## config.mk

```make
export PLATFORM = asap7
export DESIGN_NAME = acl2_spi_responder
export DESIGN_NICKNAME = d
export VERILOG_FILES = /design/src/rtl/acl2_pkg.sv /design/src/rtl/spi_edge_sync.sv /design/src/rtl/acl2_spi_responder.sv
export SDC_FILE = /design/constraint.sdc
export NUM_CORES = 1
export LEC_CHECK = 0
export ABC_AREA = 0
export BUFFER_PORTS_ARGS = -buffer_cell BUFx2_ASAP7_75t_R
export CORE_UTILIZATION = 53
export CORNER = TC
export DETAILED_ROUTE_END_ITERATION = 10
export GPL_ROUTABILITY_DRIVEN = 0
export PLACE_DENSITY = 0.74
export SLEW_MARGIN = 25
export SYNTH_ARGS = -nofsm -noshare
export SYNTH_HDL_FRONTEND = slang
export SYNTH_SLANG_ARGS = --single-unit
```

## constraint.sdc

```tcl
# times in ps, capacitances in fF
create_clock -name clk_i -period 550 [get_ports clk_i]
set_clock_uncertainty 20 [all_clocks]
set_input_delay 27.5 -clock clk_i [delete_from_list [all_inputs] [get_ports clk_i]]
set_output_delay 27.5 -clock clk_i [all_outputs]
set_load 5 [all_outputs]
```

## src/rtl/acl2_pkg.sv

```systemverilog
// Shared constants, types and helpers for the ADXL362 register-model responder.
// ACL2_RESP_SIGN_EXT_EN selects sign replication into the high data byte nibble.
package acl2_pkg;

    localparam logic [7:0] CMD_WR = 8'h0A;
    localparam logic [7:0] CMD_RD = 8'h0B;

    localparam logic [7:0] ADDR_DEVID_AD   = 8'h00;
    localparam logic [7:0] ADDR_DEVID_MST  = 8'h01;
    localparam logic [7:0] ADDR_PARTID     = 8'h02;
    localparam logic [7:0] ADDR_XDATA_L    = 8'h0E;
    localparam logic [7:0] ADDR_XDATA_H    = 8'h0F;
    localparam logic [7:0] ADDR_YDATA_L    = 8'h10;
    localparam logic [7:0] ADDR_YDATA_H    = 8'h11;
    localparam logic [7:0] ADDR_ZDATA_L    = 8'h12;
    localparam logic [7:0] ADDR_ZDATA_H    = 8'h13;
    localparam logic [7:0] ADDR_SOFT_RESET = 8'h1F;
    localparam logic [7:0] ADDR_FILTER_CTL = 8'h2C;
    localparam logic [7:0] ADDR_POWER_CTL  = 8'h2D;

    localparam logic [7:0] DEVID_AD_VAL   = 8'hAD;
    localparam logic [7:0] PARTID_VAL     = 8'hF2;
    localparam logic [7:0] FILTER_CTL_RST = 8'h13;
    localparam logic [7:0] POWER_CTL_RST  = 8'h00;
    localparam logic [7:0] SOFT_RESET_KEY = 8'h52;
    localparam logic [1:0] MODE_MEASURE   = 2'b10;

    typedef enum logic [2:0] {
        ST_IDLE,
        ST_CMD,
        ST_ADDR,
        ST_RD,
        ST_WR,
        ST_IGN
    } state_e;

    typedef struct packed {
        logic [11:0] x;
        logic [11:0] y;
        logic [11:0] z;
    } xyz_t;

    function automatic logic [7:0] hi_byte(input logic [11:0] s);
`ifdef ACL2_RESP_SIGN_EXT_EN
        return {{4{s[11]}}, s[11:8]};
`else
        return {4'h0, s[11:8]};
`endif
    endfunction

endpackage

```

## src/rtl/spi_edge_sync.sv

```systemverilog
// Synchronizes SCLK/MOSI/CS into the system clock domain and produces
// single-cycle SCLK rise/fall and CS fall/rise pulses.
module spi_edge_sync #(
    parameter int unsigned SYNC_STAGES = 2
) (
    input  logic clk_i,
    input  logic rst_i,
    input  logic sclk_i,
    input  logic mosi_i,
    input  logic cs_i,
    output logic sclk_rise_o,
    output logic sclk_fall_o,
    output logic cs_fall_o,
    output logic cs_rise_o,
    output logic mosi_o,
    output logic busy_o
);

    logic [SYNC_STAGES-1:0] sclk_sync_q;
    logic [SYNC_STAGES-1:0] mosi_sync_q;
    logic [SYNC_STAGES-1:0] cs_sync_q;
    logic                   sclk_prev_q;
    logic                   cs_prev_q;
    logic                   armed_q;
    logic                   sclk_s;
    logic                   cs_s;

    // CS chain resets low so a CS held low across reset release never
    // produces a falling edge; a real high must be seen first.
    always_ff @(posedge clk_i) begin
        if (rst_i) begin
            sclk_sync_q <= '0;
            mosi_sync_q <= '0;
            cs_sync_q   <= '0;
            sclk_prev_q <= 1'b0;
            cs_prev_q   <= 1'b0;
            armed_q     <= 1'b0;
        end else begin
            sclk_sync_q <= {sclk_sync_q[SYNC_STAGES-2:0], sclk_i};
            mosi_sync_q <= {mosi_sync_q[SYNC_STAGES-2:0], mosi_i};
            cs_sync_q   <= {cs_sync_q[SYNC_STAGES-2:0], cs_i};
            sclk_prev_q <= sclk_s;
            cs_prev_q   <= cs_s;
            armed_q     <= armed_q | cs_s;
        end
    end

    assign sclk_s      = sclk_sync_q[SYNC_STAGES-1];
    assign cs_s        = cs_sync_q[SYNC_STAGES-1];
    assign mosi_o      = mosi_sync_q[SYNC_STAGES-1];
    assign sclk_rise_o = sclk_s & ~sclk_prev_q;
    assign sclk_fall_o = ~sclk_s & sclk_prev_q;
    assign cs_fall_o   = cs_prev_q & ~cs_s;
    assign cs_rise_o   = cs_s & ~cs_prev_q;
    assign busy_o      = armed_q & ~cs_s;

endmodule

```

## src/rtl/acl2_spi_responder.sv

```systemverilog
// SPI mode-0 responder modelling the ADXL362 register interface (PmodACL2).
// Build option: ACL2_RESP_SIGN_EXT_EN sign-extends the high data bytes.
module acl2_spi_responder
    import acl2_pkg::*;
#(
    parameter int unsigned SYNC_STAGES = 2,
    parameter logic [7:0]  DEVID_MST   = 8'h1D
) (
    input  logic        clk_i,
    input  logic        rst_i,
    input  logic        sclk_i,
    input  logic        mosi_i,
    input  logic        cs_i,
    output logic        miso_o,
    input  logic [11:0] sample_x_i,
    input  logic [11:0] sample_y_i,
    input  logic [11:0] sample_z_i,
    input  logic        sample_valid_i,
    output logic [7:0]  power_ctl_o,
    output logic [7:0]  filter_ctl_o,
    output logic        wr_pulse_o,
    output logic        busy_o
);

    logic sclk_rise;
    logic sclk_fall;
    logic cs_fall;
    logic cs_rise;
    logic mosi_s;

    spi_edge_sync #(
        .SYNC_STAGES (SYNC_STAGES)
    ) u_sync (
        .clk_i       (clk_i),
        .rst_i       (rst_i),
        .sclk_i      (sclk_i),
        .mosi_i      (mosi_i),
        .cs_i        (cs_i),
        .sclk_rise_o (sclk_rise),
        .sclk_fall_o (sclk_fall),
        .cs_fall_o   (cs_fall),
        .cs_rise_o   (cs_rise),
        .mosi_o      (mosi_s),
        .busy_o      (busy_o)
    );

    state_e      state_q,   state_d;
    logic [2:0]  bit_cnt_q, bit_cnt_d;
    logic [6:0]  shift_q,   shift_d;
    logic [7:0]  addr_q,    addr_d;
    logic [7:0]  tx_q,      tx_d;
    logic        is_rd_q,   is_rd_d;
    logic        miso_q,    miso_d;
    logic [7:0]  power_q,   power_d;
    logic [7:0]  filter_q,  filter_d;
    logic        wr_pulse_q, wr_pulse_d;
    xyz_t        hold_q,    hold_d;
    xyz_t        snap_q,    snap_d;
    logic [7:0]  rx_byte;

    function automatic logic [7:0] reg_read(
        input logic [7:0] a,
        input xyz_t       s,
        input logic [7:0] pwr,
        input logic [7:0] flt
    );
        logic [7:0] v;
        v = 8'h00;
        case (a)
            ADDR_DEVID_AD:   v = DEVID_AD_VAL;
            ADDR_DEVID_MST:  v = DEVID_MST;
            ADDR_PARTID:     v = PARTID_VAL;
            ADDR_XDATA_L:    v = s.x[7:0];
            ADDR_XDATA_H:    v = hi_byte(s.x);
            ADDR_YDATA_L:    v = s.y[7:0];
            ADDR_YDATA_H:    v = hi_byte(s.y);
            ADDR_ZDATA_L:    v = s.z[7:0];
            ADDR_ZDATA_H:    v = hi_byte(s.z);
            ADDR_FILTER_CTL: v = flt;
            ADDR_POWER_CTL:  v = pwr;
            default:         v = 8'h00;
        endcase
        return v;
    endfunction

    assign rx_byte = {shift_q, mosi_s};

    always_comb begin
        state_d    = state_q;
        bit_cnt_d  = bit_cnt_q;
        shift_d    = shift_q;
        addr_d     = addr_q;
        tx_d       = tx_q;
        is_rd_d    = is_rd_q;
        miso_d     = miso_q;
        power_d    = power_q;
        filter_d   = filter_q;
        wr_pulse_d = 1'b0;
        hold_d     = hold_q;
        snap_d     = snap_q;

        if (sample_valid_i && (power_q[1:0] == MODE_MEASURE)) begin
            hold_d = '{x: sample_x_i, y: sample_y_i, z: sample_z_i};
        end

        if (cs_fall) begin
            state_d   = ST_CMD;
            bit_cnt_d = '0;
            miso_d    = 1'b0;
            snap_d    = hold_q;
        end else if (cs_rise) begin
            state_d = ST_IDLE;
        end else if (state_q != ST_IDLE) begin
            if (sclk_rise) begin
                shift_d   = rx_byte[6:0];
                bit_cnt_d = bit_cnt_q + 3'd1;
                if (bit_cnt_q == 3'd7) begin
                    unique case (state_q)
                        ST_CMD: begin
                            if (rx_byte == CMD_RD) begin
                                state_d = ST_ADDR;
                                is_rd_d = 1'b1;
                            end else if (rx_byte == CMD_WR) begin
                                state_d = ST_ADDR;
                                is_rd_d = 1'b0;
                            end else begin
                                state_d = ST_IGN;
                            end
                        end
                        ST_ADDR: begin
                            addr_d = rx_byte;
                            if (is_rd_q) begin
                                state_d = ST_RD;
                                tx_d    = reg_read(rx_byte, snap_q, power_q, filter_q);
                            end else begin
                                state_d = ST_WR;
                            end
                        end
                        ST_RD: begin
                            addr_d = addr_q + 8'd1;
                            tx_d   = reg_read(addr_q + 8'd1, snap_q, power_q, filter_q);
                        end
                        ST_WR: begin
                            addr_d = addr_q + 8'd1;
                            case (addr_q)
                                ADDR_FILTER_CTL: begin
                                    filter_d   = rx_byte;
                                    wr_pulse_d = 1'b1;
                                end
                                ADDR_POWER_CTL: begin
                                    power_d    = rx_byte;
                                    wr_pulse_d = 1'b1;
                                end
                                ADDR_SOFT_RESET: begin
                                    wr_pulse_d = 1'b1;
                                    if (rx_byte == SOFT_RESET_KEY) begin
                                        power_d  = POWER_CTL_RST;
                                        filter_d = FILTER_CTL_RST;
                                    end
                                end
                                default: ;
                            endcase
                        end
                        default: ;
                    endcase
                end
            end else if (sclk_fall) begin
                // After the 8th rise bit_cnt is 0, so this presents the next byte's MSB.
                miso_d = (state_q == ST_RD) ? tx_q[3'd7 - bit_cnt_q] : 1'b0;
            end
        end
    end

    always_ff @(posedge clk_i) begin
        if (rst_i) begin
            state_q    <= ST_IDLE;
            bit_cnt_q  <= '0;
            shift_q    <= '0;
            addr_q     <= '0;
            tx_q       <= '0;
            is_rd_q    <= 1'b0;
            miso_q     <= 1'b0;
            power_q    <= POWER_CTL_RST;
            filter_q   <= FILTER_CTL_RST;
            wr_pulse_q <= 1'b0;
            hold_q     <= '0;
            snap_q     <= '0;
        end else begin
            state_q    <= state_d;
            bit_cnt_q  <= bit_cnt_d;
            shift_q    <= shift_d;
            addr_q     <= addr_d;
            tx_q       <= tx_d;
            is_rd_q    <= is_rd_d;
            miso_q     <= miso_d;
            power_q    <= power_d;
            filter_q   <= filter_d;
            wr_pulse_q <= wr_pulse_d;
            hold_q     <= hold_d;
            snap_q     <= snap_d;
        end
    end

    assign miso_o       = miso_q;
    assign power_ctl_o  = power_q;
    assign filter_ctl_o = filter_q;
    assign wr_pulse_o   = wr_pulse_q;

endmodule
```

==> results of run 1 <==
-- stage by stage --
stage / worst slack [ps] / util [%]
floorplan: 225 / -
global placement: 167 / 55.5
detailed placement: 159 / 55.5
CTS: 150 / 63.3
global route: 132 / 63.3
finish: 140 / 63.3
-- what timing repair did --
item / CTS / global route
gates resized for setup: 0 / 0
hold buffers: 122 / 0
hold endpoints to repair: 66 / 0
-- where the power goes --
| part | leakage (nW) | switching (W) | internal [W] |
|---|---|---|---|
| clock network | 8.30 | 0.000129 | 0.000188 |
| registers | 28.3 | 0.00000361 | 0.000283 |
| logic | 85.3 | 0.0000166 | 0.0000205 |
| total | 122 | 0.000149 | 0.000492 |
-- worst max-delay path, delay by kind of cell, from the launching register on --
kind / cells / cell delay [ps]
AOI/OAI and AO/OA: 2 / 50
DFF: 1 / 88
and+or+nand+nor: 4 / 226
-- how the worst min path moves through the flow --
stage                                        start                              to  slack (ps)  depth (start not counted)
finish                                       rst_i   u_sync.sclk_prev_q$_SDFF_PP0_           2                          4
global route                        sample_y_i[11]         hold_q[23]$_SDFFE_PP0P_           2                          5
CTS                                  sample_z_i[2]          hold_q[2]$_SDFFE_PP0P_           3                          5
detailed placement  u_sync.cs_sync_q[0]$_SDFF_PP0_  u_sync.cs_sync_q[1]$_SDFF_PP0_          29                          1
global placement    u_sync.cs_sync_q[0]$_SDFF_PP0_  u_sync.cs_sync_q[1]$_SDFF_PP0_          29                          1
floorplan                                     cs_i  u_sync.cs_sync_q[0]$_SDFF_PP0_          14                          1
-- cells by family (layout without fill, tap and decap cells) --
logic type / Yosys count / after routing
AOI/OAI and AO/OA: 250 / 250
and+or+nand+nor: 261 / 261
DFF: 129 / 129
buffers and inverters: 174 / 335
adders and majority gates: 1 / 1
xor gates and xnor gates: 6 / 6
-- layer usage --
| layer | part of all wire (%) | global-route usage [%] | vias to the layer above |
|---|---|---|---|
| M7 | 0 | 0 | - |
| M6 | 0.16 | 0 | 0 |
| M5 | 3.4 | 2.97 | 6 |
| M4 | 11 | 3.85 | 111 |
| M3 | 50 | 25.0 | 645 |
| M2 | 35 | 26.8 | 4470 |
| M1 | - | - | 3192 |
-- cell type report --
class | count | area [um2]
fillers | 974 | 70.1
multi-input cells | 518 | 55.3
flip-flops and latches | 129 | 37.6
repair buffers | 190 | 14.0
inverters | 113 | 4.96
clock buffers | 22 | 4.68
well taps | 102 | 2.97
clock inverters | 10 | 1.43
-- synth_stat cells, types with 2 or more instances --
| cell type | count |
|---|---|
| AOI211x1 | 12 |
| AOI21x1 | 14 |
| AND5x1 | 5 |
| AND4x1 | 10 |
| BUFx2 | 51 |
| OR4x1 | 14 |
| OR2x2 | 21 |
| BUFx6f | 4 |
| AO221x1 | 3 |
| OA22x2 | 3 |
| AND2x2 | 20 |
| INVx1 | 113 |
| XNOR2x2 | 4 |
| OAI21x1 | 4 |
| AND4x2 | 2 |
| AO31x2 | 3 |
| OAI22x1 | 9 |
| OA221x2 | 2 |
| OA21x2 | 22 |
| OR3x1 | 38 |
| AOI22x1 | 3 |
| NOR2x1 | 23 |
| OA211x2 | 107 |
| NAND2x1 | 85 |
| AO21x1 | 50 |
| OR5x1 | 7 |
| AND3x1 | 23 |
| AOI221x1 | 3 |
| NAND3x1 | 5 |
| OA33x2 | 3 |
| DFFHQNx1 | 129 |
| BUFx3 | 4 |
| AO32x1 | 6 |
| NOR3x1 | 3 |
| XOR2x2 | 2 |
| AO222x2 | 2 |
-- registers in the layout, summed over array words and instances (netlist names), 2 cells and up --
| register | cells |
|---|---|
| addr_q | 8 |
| bit_cnt_q | 3 |
| filter_ctl_o | 8 |
| hold_q | 36 |
| power_ctl_o | 8 |
| shift_q | 7 |
| snap_q | 36 |
| state_q | 3 |
| tx_q | 8 |
| u_sync.cs_sync_q | 2 |
| u_sync.mosi_sync_q | 2 |
| u_sync.sclk_sync_q | 2 |
==> metrics, run 1 <==
Yosys cell types=48; mapped cell area=103 um2; ys async rst share=0%; simple-gate share of the synthesized area=23.7%; Congestion Overflow GR=0; Cells after Synth=821; die area=254 um2; CTS Buf Count=17; RSZ-0062 raised after global routing=no; Vias=8424; final WL=2470 um; setup TNS=0 ps; CP required=596 ps; Synth top area share=36.6%; Final Max Slew Viols=0; leading area contributor after synthesis=DFFHQNx1; CTS max path bufs=2; Setup Viol. Count Final=0; hold slack final=1.79 ps; worst min path class=in2reg; crit path max fanout=19; Core ar.=191 um2; Layout area overhead=17.8%; max_slew headroom=23.4%; worst setup path start=addr_q[2]$_SDFFE_PP0P_; post-CTS setup buffer count=0; CTS tree=done; f_max=2440 MHz; fraction of layout cells with a size suffix above 1=43.1%; Period minus WS final=410 ps; Worst R2R Start=addr_q[2]$_SDFFE_PP0P_; I/O pin cnt=61; CP Cell Sequence=OR5x1 > NOR2x2 > OAI21x1 > NAND3x1 > NAND2x1 > AOI21x1; clock root buffer=BUFx4; Starting Density=53.8%; final non-filler cell total=1084; antenna diode instance count=0; largest net degree at the start of global routing=73; Vert. Die Dim=15.9 um; CTS Sinks=129; placed cells=930; CP arrival=456 ps; placed cell area=106 um2; DP HPWL=1740 um; CP startpoint kind=register; clk slew on worst S/H paths=16 ps; DR WL M4=283 um; Final Hold Vio Count=0; commonest non-fill, non-tap cells in the layout=BUFx2 (182), DFFHQNx1 (129), INVx1 (112); combinational family with the most area after synthesis=compound AO/OA/AOI/OAI gates; input/output buffers=60; sequential-to-total area share from yosys stat=36.6%; site row count=51; Worst-Skew Late Latency=86 ps; #FFs+latches synth=129; most common cell after layout, fill and taps aside=BUFx2; Worst setup endpoint=power_ctl_o[0]$_SDFFE_PP0P_; First-pass DRT Iterations=4; average size of a mapped cell=0.125 um2; Adder-Cell Fraction of Synth Area=0.128%; Finished Cell Area=121 um2; first-pass GRT wire length=3850 um; wire length on M2=864 um; CP max-delay cell=DFFHQNx1; M3 wire length=1230 um; measured slew at the worst slew-check pin=245 ps; Tcrit/Tclk final=74.6%; overall power=0.000642 W; Setup crit end kind=register; vias in the first global route=7623; Worst Reg-to-Reg Cells=6; top_reg_cell synth=DFFHQNx1; Global Route Usage Sum=12.1%; crit path kind=reg2reg; Leak Pwr=122 nW; area fraction in compound gates after synthesis=29.0%; vias per inst=7.77; slowest stage delay, CP=88 ps; worst vdd ir=0.00231 V; wire per inst=2.28 um; outcome=finished, final reports clean; Synth area leaders=DFFHQNx1 (37%), OA211x2 (12%), NAND2x1 (7.2%); Final #Nets=1011; max-cap violations=0; die width=15.9 um; initial DRC count=252; xor/xnor share of the synthesized area=0.937%; Detail Route Antenna Nets=0; Net Count, Synth=863; # DRC=0; flop-to-flop setup slack=140 ps; YS warnings=1; H-tree Lvls=4; RR Endpoint=power_ctl_o[0]$_SDFFE_PP0P_; pwr dens=5300 mW/mm2
(Power assumes the default switching activity.)
==> run 2: changes to the inputs <==
==> constraint.sdc (replaced) <==
# times in ps, capacitances in fF
create_clock -name clk_i -period 380 [get_ports clk_i]
set_clock_uncertainty 20 [all_clocks]
set_input_delay 19 -clock clk_i [delete_from_list [all_inputs] [get_ports clk_i]]
set_output_delay 19 -clock clk_i [all_outputs]
set_load 5 [all_outputs]
==> run 2 against run 1 <==
Compared with the run above:
- hold slack better by 2.0 ps
- via count is 2.6% higher
- die area stayed put
- largest cell class unchanged
- critical path type unchanged
==> metrics, run 2 (synthesized netlist as in run 1, its figures left out) <==
Setup crit end kind=register; DR WL M4=300 um (+6.0%); fraction of layout cells with a size suffix above 1=46.0% (+3.0 points); H-tree Lvls=4 (unchanged); Final Hold Vio Count=0 (unchanged); Core ar.=191 um2 (unchanged); post-CTS sizing=0 (unchanged); Hold Path End=addr_q[0]$_SDFFE_PP0P_; worst setup path start=addr_q[5]$_SDFFE_PP0P_; max-cap violations=0 (unchanged); CP startpoint kind=register; final WL=2570 um (+4.0%); # DRC=0 (unchanged); crit path kind=reg2reg; CTS tree=done; antenna diode instance count=0 (unchanged); vias per inst=7.60 (-2.2%); die width=15.9 um (unchanged); CP arrival=398 ps (-58 ps); initial DRC count=233 (-7.5%); CP required=424 ps (-172 ps); DP HPWL=1790 um (+3.0%); CTS max path bufs=2 (unchanged); CTS Buf Count=17 (unchanged); slowest stage delay, CP=87 ps (-2 ps); Congestion Overflow GR=0 (unchanged); f_max=2830 MHz (+16%); Worst R2R Start=addr_q[5]$_SDFFE_PP0P_; site row count=51 (unchanged); die area=254 um2 (unchanged); M3 wire length=1290 um (+5.2%); max_slew headroom=45.2% (+22 points); clock root buffer=BUFx4; worst vdd ir=0.00357 V (+55%); Final #Nets=1065 (+5.3%); Final Max Slew Viols=0 (unchanged); Setup Viol. Count Final=0 (unchanged); Starting Density=53.8% (unchanged); First-pass DRT Iterations=4 (unchanged); pwr dens=7770 mW/mm2 (+47%); Worst-Skew Late Latency=87 ps (+2 ps); I/O pin cnt=61 (unchanged); Global Route Usage Sum=12.5% (+0.47 points); Period minus WS final=354 ps (-56.8 ps); crit path max fanout=11 (-8); Vert. Die Dim=15.9 um (unchanged); setup TNS=0 ps (unchanged); RSZ-0062 raised after global routing=no; commonest non-fill, non-tap cells in the layout=BUFx2 (221), DFFHQNx1 (129), INVx1 (112); most common cell after layout, fill and taps aside=BUFx2; wire per inst=2.25 um (-0.96%); outcome=finished, final reports clean; Vias=8646 (+2.6%); vias in the first global route=7903 (+3.7%); fillers=900 (-7.6%); flop-to-flop setup slack=26 ps (-113 ps); input/output buffers=60 (unchanged); Worst Reg-to-Reg Cells=6 (unchanged); Leak Pwr=129 nW (+5.9%); wire length on M2=854 um (-1.2%); CTS Sinks=129 (unchanged); biggest regs=hold_q (36), snap_q (36); first-pass GRT wire length=3980 um (+3.6%); clk slew on worst S/H paths=16 ps (about the same); Tcrit/Tclk final=93.0% (+18 points); Detail Route Antenna Nets=0 (unchanged); CP max-delay cell=DFFHQNx1; largest net degree at the start of global routing=73 (unchanged); Layout area overhead=22.5%; RR Endpoint=filter_ctl_o[7]$_SDFFE_PP0P_; Hold Crit Start=rst_i; CP Cell Sequence=INVx1 > NOR2x1 > OA21x2 > AO21x2 > OA211x2 > AOI211x1; worst min path class=in2reg; hold slack final=3.82 ps (+2.03 ps); Hold Crit Depth=5 (+1); measured slew at the worst slew-check pin=175 ps (-70.0 ps)
## run 2: cell count changes in the layout (fill, tap and decap cells not counted)
cell,change
BUFx6f,+2
CKINVDCx6p67,+1
CKINVDCx5p33,-1
BUFx2,+39
BUFx4f,-1
BUFx24,+1
BUFx3,+13
BUFx10,+2
INVx5,-1
INVx3,-1
## run 2: what timing repair did
item | in CTS | in global routing
setup buffers | 0 | 0
hold buffers | 161 | 0
setup endpoints to repair | 0 | 0
hold endpoints to repair | 83 | 0
## run 2: per-layer routing
metal  global-route usage, %  vias to the layer above  part of all wire [%]
M1                         -                     3300                     -
M2                      27.0                     4560                    33
M3                      26.3                      678                    50
M4                      3.55                      103                    12
M5                      4.13                        5                   4.4
M6                         0                        0                  0.12
M7                         0                        -                     0
## run 2: power by group
group          total [W]  internal (W)  switching, W
registers       0.000415      0.000410    0.00000472
clock network   0.000501      0.000314      0.000187
logic          0.0000615     0.0000349     0.0000265
## run 2: area by class of cell
class                      instances  area (um2)  share of cell area (%)
inverter                         113        4.96                    3.94
multi-input combinational        518        55.3                    43.9
timing repair buffer             244        18.3                    14.5
clock buffer                      24        5.41                    4.30
clock inverter                     8        1.28                    1.02
sequential                       129        37.6                    29.9
tap                              102        2.97                    2.36
## run 2: worst max-delay path by stage
stage                                         to  slack [ps]  cells past startpoint
global route        filter_ctl_o[7]$_SDFFE_PP0P_          18                      6
finish              filter_ctl_o[7]$_SDFFE_PP0P_          26                      6
CTS                 filter_ctl_o[7]$_SDFFE_PP0P_          28                      6
global placement            tx_q[0]$_SDFFE_PP0P_          47                      6
floorplan            power_ctl_o[1]$_SDFFE_PP0P_          55                      9
detailed placement  filter_ctl_o[4]$_SDFFE_PP1P_          41                      6
## run 2: metrics by stage
| stage | util, % | power [W] | instance area (um2) | setup slack, ps | std cells |
|---|---|---|---|---|---|
| floorplan | - | 0.000456 | 103 | 55.4 | 821 |
| global route | 65.8 | 0.000994 | 126 | 18.0 | 1138 |
| CTS | 65.8 | 0.000978 | 126 | 28.2 | 1138 |
| global placement | 56.2 | 0.000466 | 107 | 47.3 | 945 |
| detailed placement | 56.2 | 0.000467 | 107 | 41.0 | 945 |
| finish | 65.8 | 0.000978 | 126 | 26.5 | 1138 |
## run 2: worst max-delay path: cells and delay by family (launching register included)
kind | cells | cell delay [ps]
flip-flops | 1 | 87
buffers and inverters | 1 | 48
AND/OR/NAND/NOR | 1 | 30
AO/OA/AOI/OAI | 4 | 144
==> run 3: changes to the inputs <==
--- a/config.mk
+++ b/config.mk
@@ -6,7 +6,7 @@
 export NUM_CORES = 1
 export LEC_CHECK = 0
 export ABC_AREA = 0
-export BUFFER_PORTS_ARGS = -buffer_cell BUFx2_ASAP7_75t_R
+export BUFFER_PORTS_ARGS = -buffer_cell BUFx3_ASAP7_75t_R
 export CORE_UTILIZATION = 53
 export CORNER = TC
 export DETAILED_ROUTE_END_ITERATION = 10
==> run 3 against run 2 <==
Compared with the run above:
- critical endpoint is now filter_ctl_o[2]$_SDFFE_PP0P_
- largest cell class unchanged
- first-iteration DRC count increased by 1.7%
- critical path depth stayed put
- power is 1.5% lower
==> metrics, run 3 (synthesized netlist as in run 1, its figures left out) <==
CTS Buf Count=17 (unchanged); Setup Viol. Count Final=0 (unchanged); max_slew headroom=56.4% (+11 points); CTS Sinks=129 (unchanged); most common cell after layout, fill and taps aside=BUFx2; Vert. Die Dim=15.9 um (unchanged); Net Sw Frac=24.1% (+1.8 points); CP required=424 ps (about the same); Congestion Overflow GR=0 (unchanged); final non-filler cell total=1135 (-0.26%); setup TNS=0 ps (unchanged); Tcrit/Tclk final=93.2% (+0.20 points); biggest regs=hold_q (36), snap_q (36); Final Max Slew Viols=0 (unchanged); largest net degree at the start of global routing=74 (+1.4%); Setup crit end kind=register; hold slack final=3.75 ps (-0.0684 ps); f_max=2820 MHz (-0.21%); input/output buffers=60 (unchanged); crit path max fanout=17 (+6); vias per inst=7.54 (-0.72%); Leak Pwr=131 nW (+1.1%); Worst-Skew Late Latency=86 ps (about the same); fillers=904 (+0.44%); wire per inst=2.29 um (+1.6%); die area=254 um2 (unchanged); fraction of layout cells with a size suffix above 1=45.9% (-0.16 points); worst min path class=in2reg; antenna diode instance count=0 (unchanged); Core ar.=191 um2 (unchanged); final WL=2600 um (+1.3%); commonest non-fill, non-tap cells in the layout=BUFx2 (161), DFFHQNx1 (129), INVx1 (112); H-tree Lvls=4 (unchanged); clock root buffer=BUFx4; outcome=finished, final reports clean; final core occ=66.1% (+0.28 points); Starting Density=53.8% (unchanged); total net switching power=0.000232 W (+6.2%); CP startpoint kind=register; # DRC=0 (unchanged); initial DRC count=237 (+1.7%); Detail Route Antenna Nets=0 (unchanged); CP arrival=399 ps (about the same); clock network power share=50.3% (-1.0 points); vias in the first global route=7988 (+1.1%); slowest stage delay, CP=77 ps (-9 ps); Final Hold Vio Count=0 (unchanged); Period minus WS final=354 ps (+0.746 ps); clk slew on worst S/H paths=16 ps (about the same); Final #Nets=1062 (-0.28%); measured slew at the worst slew-check pin=140 ps (-35.7 ps); Global Route Usage Sum=12.7% (+0.13 points); site row count=51 (unchanged); max-cap violations=0 (unchanged); DP HPWL=1760 um (-1.7%); First-pass DRT Iterations=4 (unchanged); first-pass GRT wire length=4020 um (+0.95%); post-CTS sizing=0 (unchanged); pwr dens=7620 mW/mm2 (-1.9%); placed cells=942 (-0.32%); CTS tree=done; Layout area overhead=23.0%; I/O pin cnt=61 (unchanged); Vias=8561 (-0.98%); Seq pwr share=43.0% (+0.6 points); CP max-delay cell=DFFHQNx1; Gate power share=6.7% (+0.4 points); die width=15.9 um (unchanged); Int Power=0.000730 W (-3.7%); Crit path max-delay family=compound AO/OA/AOI/OAI gates; CP Cell Sequence=OR5x1 > NOR2x2 > BUFx3 > AO21x2 > OA211x2 > AOI211x1; CTS max path bufs=2 (unchanged); worst vdd ir=0.00392 V (+9.7%); RSZ-0062 raised after global routing=no; crit path kind=reg2reg; WP buf/inv=1 (unchanged)
[run 3: path summary, 6_finish.rpt]
| kind | start | slack, ps | to | cells after the start |
|---|---|---|---|---|
| min reg2reg | u_sync.cs_sync_q[0]$_SDFF_PP0_ | 27 | u_sync.cs_sync_q[1]$_SDFF_PP0_ | 1 |
| max | addr_q[2]$_SDFFE_PP0P_ | 26 | filter_ctl_o[2]$_SDFFE_PP0P_ | 6 |
| max reg2reg | addr_q[2]$_SDFFE_PP0P_ | 26 | filter_ctl_o[2]$_SDFFE_PP0P_ | 6 |
| min | rst_i | 4 | addr_q[0]$_SDFFE_PP0P_ | 5 |
[run 3: through the flow]
step	total power, W	worst slack (ps)	cell area [um2]
6_report	0.000963	25.7	126
5_1_grt	0.000979	19.2	126
4_1_cts	0.000962	31.5	126
3_5_place_dp	0.000469	39.7	108
3_3_place_gp	0.000469	44.8	108
2_1_floorplan	0.000456	55.4	103
[run 3: worst reg2reg max path: stages (launching register included)]
cell and delay [ps]:
DFFHQNx1 77, OR5x1 61, NOR2x2 29, BUFx3 37, AO21x2 46, OA211x2 48
AOI211x1 17
[run 3: repair_timing]
item	4_1_cts	5_1_grt
setup buffers	0	0
endpoints found under the hold margin	85	0
hold buffers	161	0
[run 3: layout make-up]
type                            count  area, um2  area share [%]
Timing Repair Buffer              241       18.9            15.0
Clock inverter                     12       1.94            1.53
Multi-Input combinational cell    518       55.3            43.8
Inverter                          113       4.96            3.92
Sequential cell                   129       37.6            29.8
Clock buffer                       20       4.68            3.70
Tap cell                          102       2.97            2.35
[run 3: power groups by stage]
stage                     Clock [W]  Sequential, W  Combinational, W
after floorplan                   0       0.000426         0.0000299
after global placement            0       0.000428         0.0000413
after detailed placement          0       0.000428         0.0000417
after CTS                  0.000485       0.000414         0.0000632
after global routing       0.000499       0.000414         0.0000673
final                      0.000484       0.000414         0.0000648
[run 3: metal layers]
layer	GRT usage (%)	routed length, um	share of wire, %	vias to the layer above
M2	27.2	883	34	4450
M1	-	-	-	3294
M4	4.32	317	12	109
M3	26.6	1300	50	706
M7	0	0	0	-
M5	3.39	94	3.6	2
M6	0	0	0	0
